[src/rtl/multiplicador_if.sv]
// Operand/result bundle between the requester, the multiplier and the consumer.
// The requester and consumer both drive from the master side.
interface multiplicador_if #(
   parameter int N = 16
);
   logic [N-1:0]   a;
   logic [N-1:0]   b;
   logic           ready;
   logic           ack;
   logic [2*N-1:0] producto;
   logic           Done_Flag;

   modport master (
      output a, b, ready, ack,
      input  producto, Done_Flag
   );

   modport slave (
      input  a, b, ready, ack,
      output producto, Done_Flag
   );
endinterface

[src/rtl/multiplicador.sv]
// Sequential unsigned shift-and-add multiplier, one multiplier bit per clock.
// The result is held with Done_Flag until the consumer acknowledges it.
module multiplicador #(
   parameter int N = 16
) (
   input  logic            clk,
   input  logic            reset,
   multiplicador_if.slave  bus
);
   localparam int CW = $clog2(N);

   typedef enum logic [1:0] {IDLE, CALC, DONE} state_t;

   state_t           state_q, state_d;
   logic [2*N-1:0]   a_q, a_d;
   logic [N-1:0]     b_q, b_d;
   logic [2*N-1:0]   acc_q, acc_d;
   logic [CW-1:0]    count_q, count_d;
   logic [2*N-1:0]   producto_q, producto_d;
   logic             done_q, done_d;
   logic [2*N-1:0]   sum;

   always_ff @(posedge clk or negedge reset) begin
      if (!reset) begin
         state_q    <= IDLE;
         a_q        <= '0;
         b_q        <= '0;
         acc_q      <= '0;
         count_q    <= '0;
         producto_q <= '0;
         done_q     <= 1'b0;
      end else begin
         state_q    <= state_d;
         a_q        <= a_d;
         b_q        <= b_d;
         acc_q      <= acc_d;
         count_q    <= count_d;
         producto_q <= producto_d;
         done_q     <= done_d;
      end
   end

   // Partial product for the current multiplier bit; cannot overflow 2N bits.
   assign sum = b_q[0] ? (acc_q + a_q) : acc_q;

   always_comb begin
      state_d    = state_q;
      a_d        = a_q;
      b_d        = b_q;
      acc_d      = acc_q;
      count_d    = count_q;
      producto_d = producto_q;
      done_d     = done_q;

      unique case (state_q)
         IDLE: begin
            done_d = 1'b0;
            if (bus.ready) begin
               a_d     = {{N{1'b0}}, bus.a};
               b_d     = bus.b;
               acc_d   = '0;
               count_d = '0;
               state_d = CALC;
            end
         end
         CALC: begin
            acc_d   = sum;
            a_d     = a_q << 1;
            b_d     = b_q >> 1;
            count_d = count_q + 1'b1;
            // Fixed N-edge latency: no early exit when the multiplier runs out of ones.
            if (count_q == CW'(N - 1)) begin
               producto_d = sum;
               done_d     = 1'b1;
               state_d    = DONE;
            end
         end
         DONE: begin
            if (bus.ack) begin
               done_d  = 1'b0;
               state_d = IDLE;
            end
         end
         default: state_d = IDLE;
      endcase
   end

   assign bus.producto  = producto_q;
   assign bus.Done_Flag = done_q;
endmodule

[src/flat_wrapper.sv]
// flat-port wrapper written by rule: the top's interface ports become plain ports
module multiplicador_flat 
#(
   parameter int N = 16
)
  (clk, reset, bus_a, bus_b, bus_ready, bus_ack, bus_producto, bus_Done_Flag);
  multiplicador_if #(.N(N)) bus_i ();
  input  logic clk;
  input  logic reset;
  input wire logic [$bits(bus_i.a)-1:0] bus_a;
  input wire logic [$bits(bus_i.b)-1:0] bus_b;
  input wire logic [$bits(bus_i.ready)-1:0] bus_ready;
  input wire logic [$bits(bus_i.ack)-1:0] bus_ack;
  output wire logic [$bits(bus_i.producto)-1:0] bus_producto;
  output wire logic [$bits(bus_i.Done_Flag)-1:0] bus_Done_Flag;
  assign bus_i.a = bus_a;
  assign bus_i.b = bus_b;
  assign bus_i.ready = bus_ready;
  assign bus_i.ack = bus_ack;
  assign bus_producto = bus_i.producto;
  assign bus_Done_Flag = bus_i.Done_Flag;
  multiplicador #(.N(N)) u_core (.clk(clk), .reset(reset), .bus(bus_i));
endmodule
[config.mk]
export PLATFORM = ihp-sg13g2
export DESIGN_NAME = multiplicador_flat
export DESIGN_NICKNAME = d
export VERILOG_FILES = /design/src/rtl/multiplicador_if.sv /design/src/rtl/multiplicador.sv /design/src/flat_wrapper.sv
export SDC_FILE = /design/constraint.sdc
export NUM_CORES = 1
export LEC_CHECK = 0
export BUFFER_PORTS_ARGS = -buffer_cell sg13g2_buf_2
export CAP_MARGIN = 20
export CORE_ASPECT_RATIO = 1.5
export CORE_UTILIZATION = 55
export DETAILED_ROUTE_END_ITERATION = 7
export PLACE_DENSITY_LB_ADDON = 0.3
export SLEW_MARGIN = 20
export SYNTH_ARGS = -nofsm -noshare
export SYNTH_HDL_FRONTEND = slang
export SYNTH_SLANG_ARGS = --single-unit
[constraint.sdc]
create_clock -name clk -period 5.01 [get_ports clk]
set_input_delay 1.002 -clock clk [delete_from_list [all_inputs] [get_ports clk]]
set_output_delay 1.002 -clock clk [all_outputs]
set_load 0.02 [all_outputs]
# --- Word level (Yosys, flattened, before mapping) ---
# Cells that the tools add are included.
word_totals:
  ff_bits: 119
  input_bits: 36
  word_cells: 38
  out_inout_bits: 33
op_classes:
  n_mux: 16
  add_sub_neg: 2
  reduce_logical: 7
  n_eq_ne: 6
op_table:
  columns: ["op", "count"]
  rows:
  - ["32-bit one-hot mux with 2 select lines", 2]
  - ["32-bit 2-to-1 mux", 3]
  - ["32-bit adder", 1]
  - ["16-bit one-hot mux with 2 select lines", 1]
  - ["16-bit 2-to-1 mux", 1]
  - ["4-bit one-hot mux with 2 select lines", 1]
  - ["2-bit 2-to-1 mux", 3]
  - ["2-bit one-hot mux with 3 select lines", 1]
  - ["3-bit AND reduction", 2]
  - ["4-bit by 1-bit adder with 4-bit output, second input constant", 1]
  - ["4-bit == test, second input constant", 1]
  - ["4-bit 2-to-1 mux", 1]
  - ["2-bit != test, second input constant", 2]
  - ["2-bit AND reduction", 2]
  - ["1-bit one-hot mux with 3 select lines", 1]
  - ["3-bit nonzero test", 1]
  - ["2-bit by 1-bit == test with 1-bit output, second input constant", 1]
  - ["2-bit == test, second input constant", 1]
  - ["2-bit logical NOT", 1]
  - ["1-bit 2-to-1 mux", 2]
  - ["2-bit by 1-bit != test with 1-bit output, second input constant", 1]
  - ["2-bit nonzero test", 1]

# --- Longest topological paths before layout ---
# Gate-level depths: netlist of the first run.
depth:
  ltp_word: 3
  ltp_mapped: 16
  ltp_nobuf: 12

# --- Worst setup path before layout of the first run ---
# Ideal clock, no wire load.
synth_timing:
  kind: "register to register"
  startpoint: "reg u_core.a_q[8]"
  endpoint: "reg u_core.producto_q[31], in the netlist u_core.bus.producto[31]"
  setup_time_ps: 117
  t_arrival_ps: 1784
  path_stages_with_launch: 15
  t_required_ps: 4893
  n_path_buf: 3
  slack_ps: 3109
  period_less_slack_ps: 1901
  path_cell_list: "dfrbpq_1 -> buf_16 -> xnor2_1 -> nor3_1 -> nand4_1 -> o21ai_1 -> a21o_1 -> buf_2 -> a21o_1 -> buf_1 -> a221oi_1 -> nor4_2 -> o21ai_1 -> a221oi_1 -> a21o_1"
synth_between:
  elab_chain_cells: 2
synth_lines:
  columns: ["element", "line", "rtl"]
  rows:
  - ["start: declaration", "multiplicador.sv:15", "logic [2*N-1:0] a_q, a_d;"]
  - ["start signal: assignment", "multiplicador.sv:26", "a_q <= '0;"]
  - ["start signal: assignment", "multiplicador.sv:34", "a_q <= a_d;"]
  - ["32-bit adder", "multiplicador.sv:44", "assign sum = b_q[0] ? (acc_q + a_q) : acc_q;"]
  - ["32-bit 2-to-1 mux", "multiplicador.sv:44", null]
  - ["end signal: assignment", "multiplicador.sv:38", "producto_q <= producto_d;"]
  - ["end: declaration", "multiplicador.sv:19", "logic [2*N-1:0] producto_q, producto_d;"]
# Every way passes these cells.
# A chain may end at the register's enable or synchronous reset.

# --- Worst setup path after layout of the first run ---
layout_timing:
  startpoint: "reg u_core.a_q[12]"
  endpoint: "reg u_core.producto_q[31], in the netlist u_core.bus.producto[31]"
# Same word-level chain as after synthesis.

==> metrics.txt, run 1 <==
min cycle time layout 2340 ps; Seq pwr share 41.2%; WP data arrival 2590 ps; CTS hold repair buffers 0; most frequent cells in the layout nand2_1 (129), dfrbpq_1 (119), o21ai_1 (115); Antenna diodes 0; skew final 10.7 ps; vias in the first global route 6676; placed insts 1024; CTS tree built; area grow syn2layout 12.9%; drt wl/cell 24.0 um; HPWL after detailed placement 19700 um; Die H 230 um; failing checks fanout limit; sum of negative setup slack 0 ps; Power Total 5.10 mW; Setup crit start kind flop; total wire length 26000 um; Worst Tran Pin Value 411 ps; combinational share of power 32.7%; Pint 3.47 mW; post-cts resize count 0; DRC viols 0; Overflow after GRT 0; post-synthesis compound-gate area fraction 18.1%; die width 165 um; Core ar. 0.0250 mm^2; initial antenna violation count 0; min-delay src u_core.a_q[5]; FF+latch count, synth 119; fin cells 1082; post-synthesis simple-gate area fraction 23.0%; Final #Nets 1111; largest net degree at the start of global routing 17; post-route design area 0.0158 mm^2; maximum clock frequency 0.428 GHz; sw frac 31.9%; post-synthesis cell count 962; antenna viol nets, final 0; vias per cell 6.30; final period utilization 46.7%; syn avg cell area 14.5 um^2; # Post-CTS Setup Buffers 0; Max Cap Viol 0; Max VDD drop 3190 uV; Layout fillers 1329; worst skew pair latency 370 ps; placement-stage cell area 0.0142 mm^2; Slew Limit Fails 0; Metal3 WL post-DR 10200 um; sequential area share after synthesis 41.8%; LEAKAGE 668 nW; XOR/XNOR share of the synthesized area 6.14%; routed wl Metal4 1000 um; clock sinks 119; commonest non-fill, non-tap cell in the layout nand2_1; Metal2 wire length 14800 um; Clock Tree Root buf_8; PwrDens 324 mW/mm^2; Row Count 51; Reg2Reg Launch Point u_core.a_q[12]; # IOs 69; mapped cell area 0.0140 mm^2; Final Hold Violating Endpoints 0; distinct cell type count after synthesis 38; Pre-antenna DRT Iters 5; Req. time, crit path 5260 ps; via count 6812; # Taps 0; total track usage 9.42%; CP max FO 8; critical path type reg -> reg; clock network power share 26.1%; number of synthesis warnings 1; DR iter-0 viols 496; routability congestion estimate 0.454; clock slew at reported path FFs 20 ps; depth of the CTS H-tree 5; final setup fails 0; worst relative slew slack 83.6%; first-pass GRT wire length 41800 um; Worst setup EP type flop; outcome finished, violations left; CTS Buffer Depth 3; worst hold path class reg -> reg; I/O Buffers 68; max-fanout violation count 1; RSZ-0062 raised after global routing false; initial core utilization 55.9%; share of layout cells above drive strength 1 12.7%; critical path launch point u_core.a_q[12]; full die area 0.0380 mm^2; cts bufs inserted 49; NetSw 1.63 mW; post-synthesis net count 998; uppermost routed layer Metal4; multiplexer area fraction after synthesis 1.30%; largest family of logic cells by synthesized area simple AND/OR/NAND/NOR gates
## path summary, 6_finish.rpt
kind | endpoint | slack, ps | depth (start not counted)
hold / removal | u_core.a_q[5] | 280 | 2
min in group asynchronous | u_core.bus.producto[27] | 880 | 1
hold reg to reg | u_core.a_q[5] | 280 | 2
setup / recovery | u_core.bus.producto[31] | 2670 | 13
setup reg to reg | u_core.bus.producto[31] | 2670 | 13
max in group asynchronous | u_core.acc_q[20] | 3110 | 6
## kinds of logic (layout without fill, tap and decap cells)
group	after synthesis	in the layout
multiplexers	10	10
flip-flops	119	119
AO/OA/AOI/OAI	252	252
buffers and inverters	155	275
XOR/XNOR	59	59
AND/OR/NAND/NOR	367	367
## through the flow
step,util (%),hold slack [ps],setup WS (ps)
finish,63.1,277,2670
global route,63.1,289,2510
CTS,63.1,281,2690
detailed placement,56.9,274,2500
global placement,56.9,272,2570
floorplan,-,262,3110
## power groups by stage
stage               clock network [mW]  registers [mW]  logic, mW
CTS                               1.34            2.10       1.67
floorplan                            0            2.01       1.42
global placement                     0            2.10       1.63
global route                      1.39            2.14       1.87
finish                            1.33            2.10       1.67
detailed placement                   0            2.11       1.66
## cell usage after synthesis, drive strengths merged
| master | n | area share (%) |
|---|---|---|
| xor2 | 18 | 1.9 |
| and2 | 37 | 2.4 |
| or2 | 11 | 0.73 |
| nand2b | 11 | 0.71 |
| dfrbpq | 119 | 42 |
| a21o | 24 | 2.2 |
| or4 | 1 | 0.10 |
| and4 | 5 | 0.52 |
| or3 | 8 | 0.73 |
| inv | 55 | 2.2 |
| nand3b | 5 | 0.45 |
| nand3 | 35 | 2.3 |
| nor4 | 7 | 0.78 |
| nor2 | 57 | 3.1 |
| nor2b | 5 | 0.32 |
| o21ai | 115 | 7.5 |
| a221oi | 15 | 1.6 |
| nand4 | 12 | 0.94 |
| mux2 | 10 | 1.3 |
| nand2 | 130 | 6.8 |
| a21oi | 64 | 4.2 |
| a22oi | 34 | 2.6 |
| buf | 100 | 7.5 |
| nor3 | 36 | 2.5 |
| xnor2 | 41 | 4.3 |
| and3 | 7 | 0.64 |
## routing by layer
metal   up-vias  global-route usage (%)
Metal5        -                       0
Metal4        0                       0
Metal3      192                    13.2
Metal2     3039                    25.8
Metal1     3581                       -
## critical path, cell delays in order, from the launching register on
cell	delay, ps
dfrbpq_1	240
buf_1	190
and2_2	150
nor4_1	50
a221oi_1	190
o21ai_1	100
a21o_1	190
a221oi_1	240
nor2_2	120
or4_1	210
nand2_1	80
nand2_1	150
a221oi_1	180
a21o_1	130
## registers in the layout, indices dropped and copies added, names as in the netlist
name and cells:
u_core.bus.Done_Flag 1, u_core.state_q 2, u_core.b_q 16, u_core.a_q 32
u_core.bus.producto 32, u_core.acc_q 32, u_core.count_q 4
## layout make-up
class                   count  area (um^2)  share of cell area (%)
repair buffers            162         1300                    8.24
multi-input cells         688         6780                    43.0
inverters                  55          305                    1.93
clock buffers              49         1500                    9.54
flip-flops and latches    119         5830                    37.0
clock inverters             9         49.0                   0.311
No activity file was read; power rests on OpenSTA's default activity.
==> run 2, diff against run 1 <==
--- a/config.mk
+++ b/config.mk
@@ -5,6 +5,7 @@
 export SDC_FILE = /design/constraint.sdc
 export NUM_CORES = 1
 export LEC_CHECK = 0
+export ABC_AREA = 1
 export BUFFER_PORTS_ARGS = -buffer_cell sg13g2_buf_2
 export CAP_MARGIN = 20
 export CORE_ASPECT_RATIO = 1.5
==> constraint.sdc (replaced) <==
create_clock -name clk -period 2.2 [get_ports clk]
set_input_delay 0.44 -clock clk [delete_from_list [all_inputs] [get_ports clk]]
set_output_delay 0.44 -clock clk [all_outputs]
set_load 0.02 [all_outputs]
==> metrics.txt, run 2 <==
Setup crit start kind flop; LEAKAGE 473 nW; die width 154 um; vias per cell 6.10; mapped cell area 0.0117 mm^2; Req. time, crit path 2420 ps; Pint 8.39 mW; clock slew at reported path FFs 20 ps; Setup WS post-layout -601 ps; top-count cell post-synth nand2_1; max-fanout violation count 1; worst relative slew slack 88.7%; placed insts 976; full die area 0.0329 mm^2; CTS Buffer Depth 3; area grow syn2layout 27.5%; top_reg_cell synth dfrbpq_1; total track usage 11.3%; HPWL after detailed placement 17800 um; initial core utilization 56.8%; share of layout cells above drive strength 1 17.5%; antenna viol nets, final 0; Pre-antenna DRT Iters 5; DR iter-0 viols 474; depth of the CTS H-tree 5; CP max FO 3; routed wl Metal4 2360 um; post-synth top area share 49.8%; maximum clock frequency 0.357 GHz; Metal3 WL post-DR 9520 um; cell mode on critical path nand2_2; Max VDD drop 13300 uV; DRC viols 0; routability congestion estimate 0.479; number of synthesis warnings 1; Core ar. 0.0206 mm^2; PwrDens 839 mW/mm^2; max incr delay on CP 200 ps; final period utilization 127%; clock network power share 24.2%; Max Cap Viol 0; commonest non-fill, non-tap cell in the layout nand2_1; Slew Limit Fails 0; FF+latch count, synth 119; slowest stage cell, crit path dfrbpq_2; first-pass GRT wire length 43000 um; Antenna diodes 0; distinct cell type count after synthesis 22; Area contributors post-synth dfrbpq_1 (50%), o21ai_1 (11%), nand2_1 (11%); hold slack 239 ps; Worst setup EP type flop; post-synthesis cell count 831; vias in the first global route 6647; Row Count 46; I/O Buffers 68; # Taps 0; clock sinks 119; # IOs 69; CTS hold repair buffers 0; drt wl/cell 24.3 um; combinational share of power 37.6%; most frequent cells in the layout nand2_1 (172), o21ai_1 (147), buf_1 (146); Setup WS pre-CTS -257 ps; via count 6609; Clock Tree Root buf_8; sw frac 33.0%; worst hold path class in -> reg; CTS tree built; NetSw 4.13 mW; Overflow after GRT 0; Seq pwr share 38.3%; Final Hold Violating Endpoints 0; post-synthesis net count 867; fin cells 1084; min cycle time layout 2800 ps; largest net degree at the start of global routing 17; Die H 214 um; final setup fails 30; skew final 6.76 ps; Synth area leader dfrbpq_1; cts bufs inserted 49; initial antenna violation count 0; synth cell count leaders nand2_1 (181), o21ai_1 (147), inv_1 (120); outcome finished, violations left; Worst Tran Pin Value 284 ps; worst skew pair latency 370 ps; total wire length 26300 um; RSZ-0062 raised after global routing true; sequential area share after synthesis 49.8%; critical path type reg -> reg; WP data arrival 3020 ps; Metal2 wire length 14400 um; Final #Nets 1112; syn avg cell area 14.1 um^2; failing checks fanout limit, setup timing
## run 2: changes by cell type after synthesis, sizes merged, moves of 14 or more
cell | before | now
nand2 | 130 | 221
inv | 55 | 120
buf | 100 | 36
and2 | 37 | 0
nor3 | 36 | 1
o21ai | 115 | 147
xnor2 | 41 | 17
a21o | 24 | 1
nand3 | 35 | 15
a221oi | 15 | 0
a21oi | 64 | 50
nor2 | 57 | 43
## run 2: timing repair
item,CTS,global route
pin swaps,10,29
setup endpoints to repair,16,40
resized for setup,8,19
hold endpoints to repair,0,0
setup buffers,104,17
## run 2: area by class of cell
cell class,count,area (um^2)
clock buffer,50,1510
timing repair buffer,230,1900
multi-input combinational,556,4980
inverter,120,653
fill,926,5690
clock inverter,9,49.0
sequential,119,5840
## run 2: metrics by stage
step           setup TNS [ps]  utilization [%]  power (mW)  area [um^2]
2_1_floorplan            -251                -        7.50        11700
3_3_place_gp            -1060             62.5        8.66        12900
3_5_place_dp            -2220             62.5        8.81        12900
4_1_cts                 -4440             73.7        12.4        15200
5_1_grt                -15470             72.4        13.2        14900
6_report                -9020             72.4        12.5        14900
## run 2: worst paths after layout
kind                                    from                       to  slack [ps]  depth (start not counted)
max                          u_core.acc_q[1]         u_core.acc_q[28]        -600                         34
min                                bus_b[15]           u_core.b_q[15]         240                          3
max reg2reg                  u_core.acc_q[1]         u_core.acc_q[28]        -600                         34
min reg2reg                u_core.count_q[2]        u_core.count_q[2]         280                          2
max in group asynchronous              reset   u_core.bus.producto[5]        1240                          4
min in group asynchronous              reset  u_core.bus.producto[19]         330                          1
## run 2: power by group through the flow
stage          registers, mW  logic (mW)  clock network (mW)
2_1_floorplan           4.82        2.67                   0
3_3_place_gp            4.76        3.90                   0
3_5_place_dp            4.79        4.02                   0
4_1_cts                 4.78        4.56                3.03
5_1_grt                 4.87        5.22                3.16
6_report                4.79        4.70                3.02
## run 2: cells by family (layout without fill, tap and decap cells)
family	Yosys count	count (layout)	share of synthesized area, %
and+or+nand+nor	300	300	20.5
buffers and inverters	156	409	7.94
DFF	119	119	49.8
AOI/OAI and AO/OA	228	228	18.2
xor gates and xnor gates	28	28	3.47
## run 2: routing by layer
layer / track usage, % / vias to the layer above / share of wire [%]
Metal1: - / 3262 / -
Metal2: 31.3 / 3003 / 55
Metal4: 1.97 / 8 / 9.0
Metal5: 0 / - / 0.12
Metal3: 14.4 / 336 / 36
## run 2: worst max-delay path: cells and delay by family (launching register included)
kind,cells,cell delay [ps]
AND/OR/NAND/NOR,29,1950
AO/OA/AOI/OAI,3,350
buffers and inverters,1,80
XOR/XNOR,1,100
flip-flops,1,200
==> run 3, diff against run 2 <==
--- a/config.mk
+++ b/config.mk
@@ -8,7 +8,6 @@
 export ABC_AREA = 1
 export BUFFER_PORTS_ARGS = -buffer_cell sg13g2_buf_2
 export CAP_MARGIN = 20
-export CORE_ASPECT_RATIO = 1.5
 export CORE_UTILIZATION = 55
 export DETAILED_ROUTE_END_ITERATION = 7
 export PLACE_DENSITY_LB_ADDON = 0.3
==> metrics.txt, run 3 (synthesized netlist as in run 2, its figures left out) <==
Layout fillers 952; # Taps 0; worst relative slew slack 85.3%; Core ar. 0.0209 mm^2; initial core utilization 56.0%; max incr delay on CP 200 ps; total wire length 24800 um; DRC viols 0; PwrDens 820 mW/mm^2; final period utilization 120%; Top delay family on crit path simple AND/OR/NAND/NOR gates; worst skew pair latency 370 ps; WP data arrival 2880 ps; vias per cell 5.74; Worst Path Buf+Inv 1; final setup fails 28; routed wl Metal4 1760 um; HPWL after detailed placement 16500 um; Setup WS post-layout -448 ps; largest net degree at the start of global routing 17; Power Total 12.5 mW; clock sinks 119; I/O Buffers 68; share of layout cells above drive strength 1 17.1%; Row Count 38; Clock Tree Root buf_8; CTS hold repair buffers 0; Pre-antenna DRT Iters 4; final core occ 72.7%; max-fanout violation count 1; failing checks fanout limit, setup timing; Overflow after GRT 0; Metal2 wire length 13000 um; Final #Nets 1154; drt wl/cell 22.1 um; CTS tree built; Setup WS pre-CTS -268 ps; routability congestion estimate 0.490; clock slew at reported path FFs 20 ps; outcome finished, violations left; Metal3 WL post-DR 10100 um; critical path type reg -> reg; placed insts 977; worst hold path class in -> reg; Worst setup EP type flop; depth of the CTS H-tree 5; sum of negative setup slack -6910 ps; skew final 8.62 ps; vias in the first global route 6681; slowest stage cell, crit path dfrbpq_2; cell mode on critical path nand2_2; total track usage 10.8%; Slew Limit Fails 0; RSZ-0062 raised after global routing true; first-pass GRT wire length 42000 um; antenna viol nets, final 0; commonest non-fill, non-tap cell in the layout buf_1; cts bufs inserted 49; Max VDD drop 9230 uV; CP max FO 3; initial antenna violation count 0; Die H 181 um; DR iter-0 viols 382; via count 6459; full die area 0.0327 mm^2; Antenna diodes 0; CTS Buffer Depth 3; most frequent cells in the layout buf_1 (188), nand2_1 (171), o21ai_1 (147); # IOs 69; Worst Tran Pin Value 367 ps; min cycle time layout 2650 ps; Max Cap Viol 0; Req. time, crit path 2430 ps; Setup crit start kind flop; maximum clock frequency 0.378 GHz; die width 181 um; LEAKAGE 474 nW; area grow syn2layout 29.8%; Final Hold Violating Endpoints 0; fin cells 1125
[run 3: cell types whose count changed in the layout (fill, tap and decap cells not counted), sizes merged]
| cell | delta |
|---|---|
| buf | +41 |
[run 3: worst paths after layout]
kind | startpoint | end | slack, ps | cells past startpoint
setup / recovery | u_core.acc_q[1] | u_core.bus.producto[28] | -450 | 34
hold reg to reg | u_core.count_q[2] | u_core.count_q[2] | 280 | 2
setup reg to reg | u_core.acc_q[1] | u_core.bus.producto[28] | -450 | 34
min in group asynchronous | reset | u_core.acc_q[25] | 330 | 1
max in group asynchronous | reset | u_core.b_q[4] | 1270 | 4
hold / removal | bus_b[15] | u_core.b_q[15] | 270 | 3
[run 3: timing repair]
item,4_1_cts,5_1_grt
gates resized for setup,7,19
setup buffers,145,11
pin swaps,5,19
setup endpoints to repair,18,42
[run 3: power breakdown]
part	switching, mW	total, mW	internal (mW)
sequential	0.402	4.78	4.38
combinational	2.80	4.66	1.87
clock	0.843	3.01	2.16
[run 3: area by class of cell]
type / count / area [um^2] / share of cell area (%)
clock buffer: 49 / 1500 / 9.91
multi-input combinational: 556 / 4980 / 32.8
clock inverter: 9 / 49.0 / 0.323
sequential: 119 / 5840 / 38.4
timing repair buffer: 272 / 2160 / 14.2
inverter: 120 / 653 / 4.30
[run 3: tightest hold or removal path: stages]
cell and delay, ps:
buf_2 60, nand2_1 40, o21ai_1 50
[run 3: per-layer routing]
metal   GRT usage, %  vias to the layer above  share of wire, %
Metal1             -                     3346                 -
Metal4          1.49                        2               7.1
Metal5             0                        -                 0
Metal3          15.3                      240                41
Metal2          28.2                     2871                52
[run 3: metrics by stage]
step	hold WS (ps)	instance area, um^2
finish	266	15200
global route	244	15200
CTS	245	15500
detailed placement	273	12900
global placement	272	12900
floorplan	262	11700
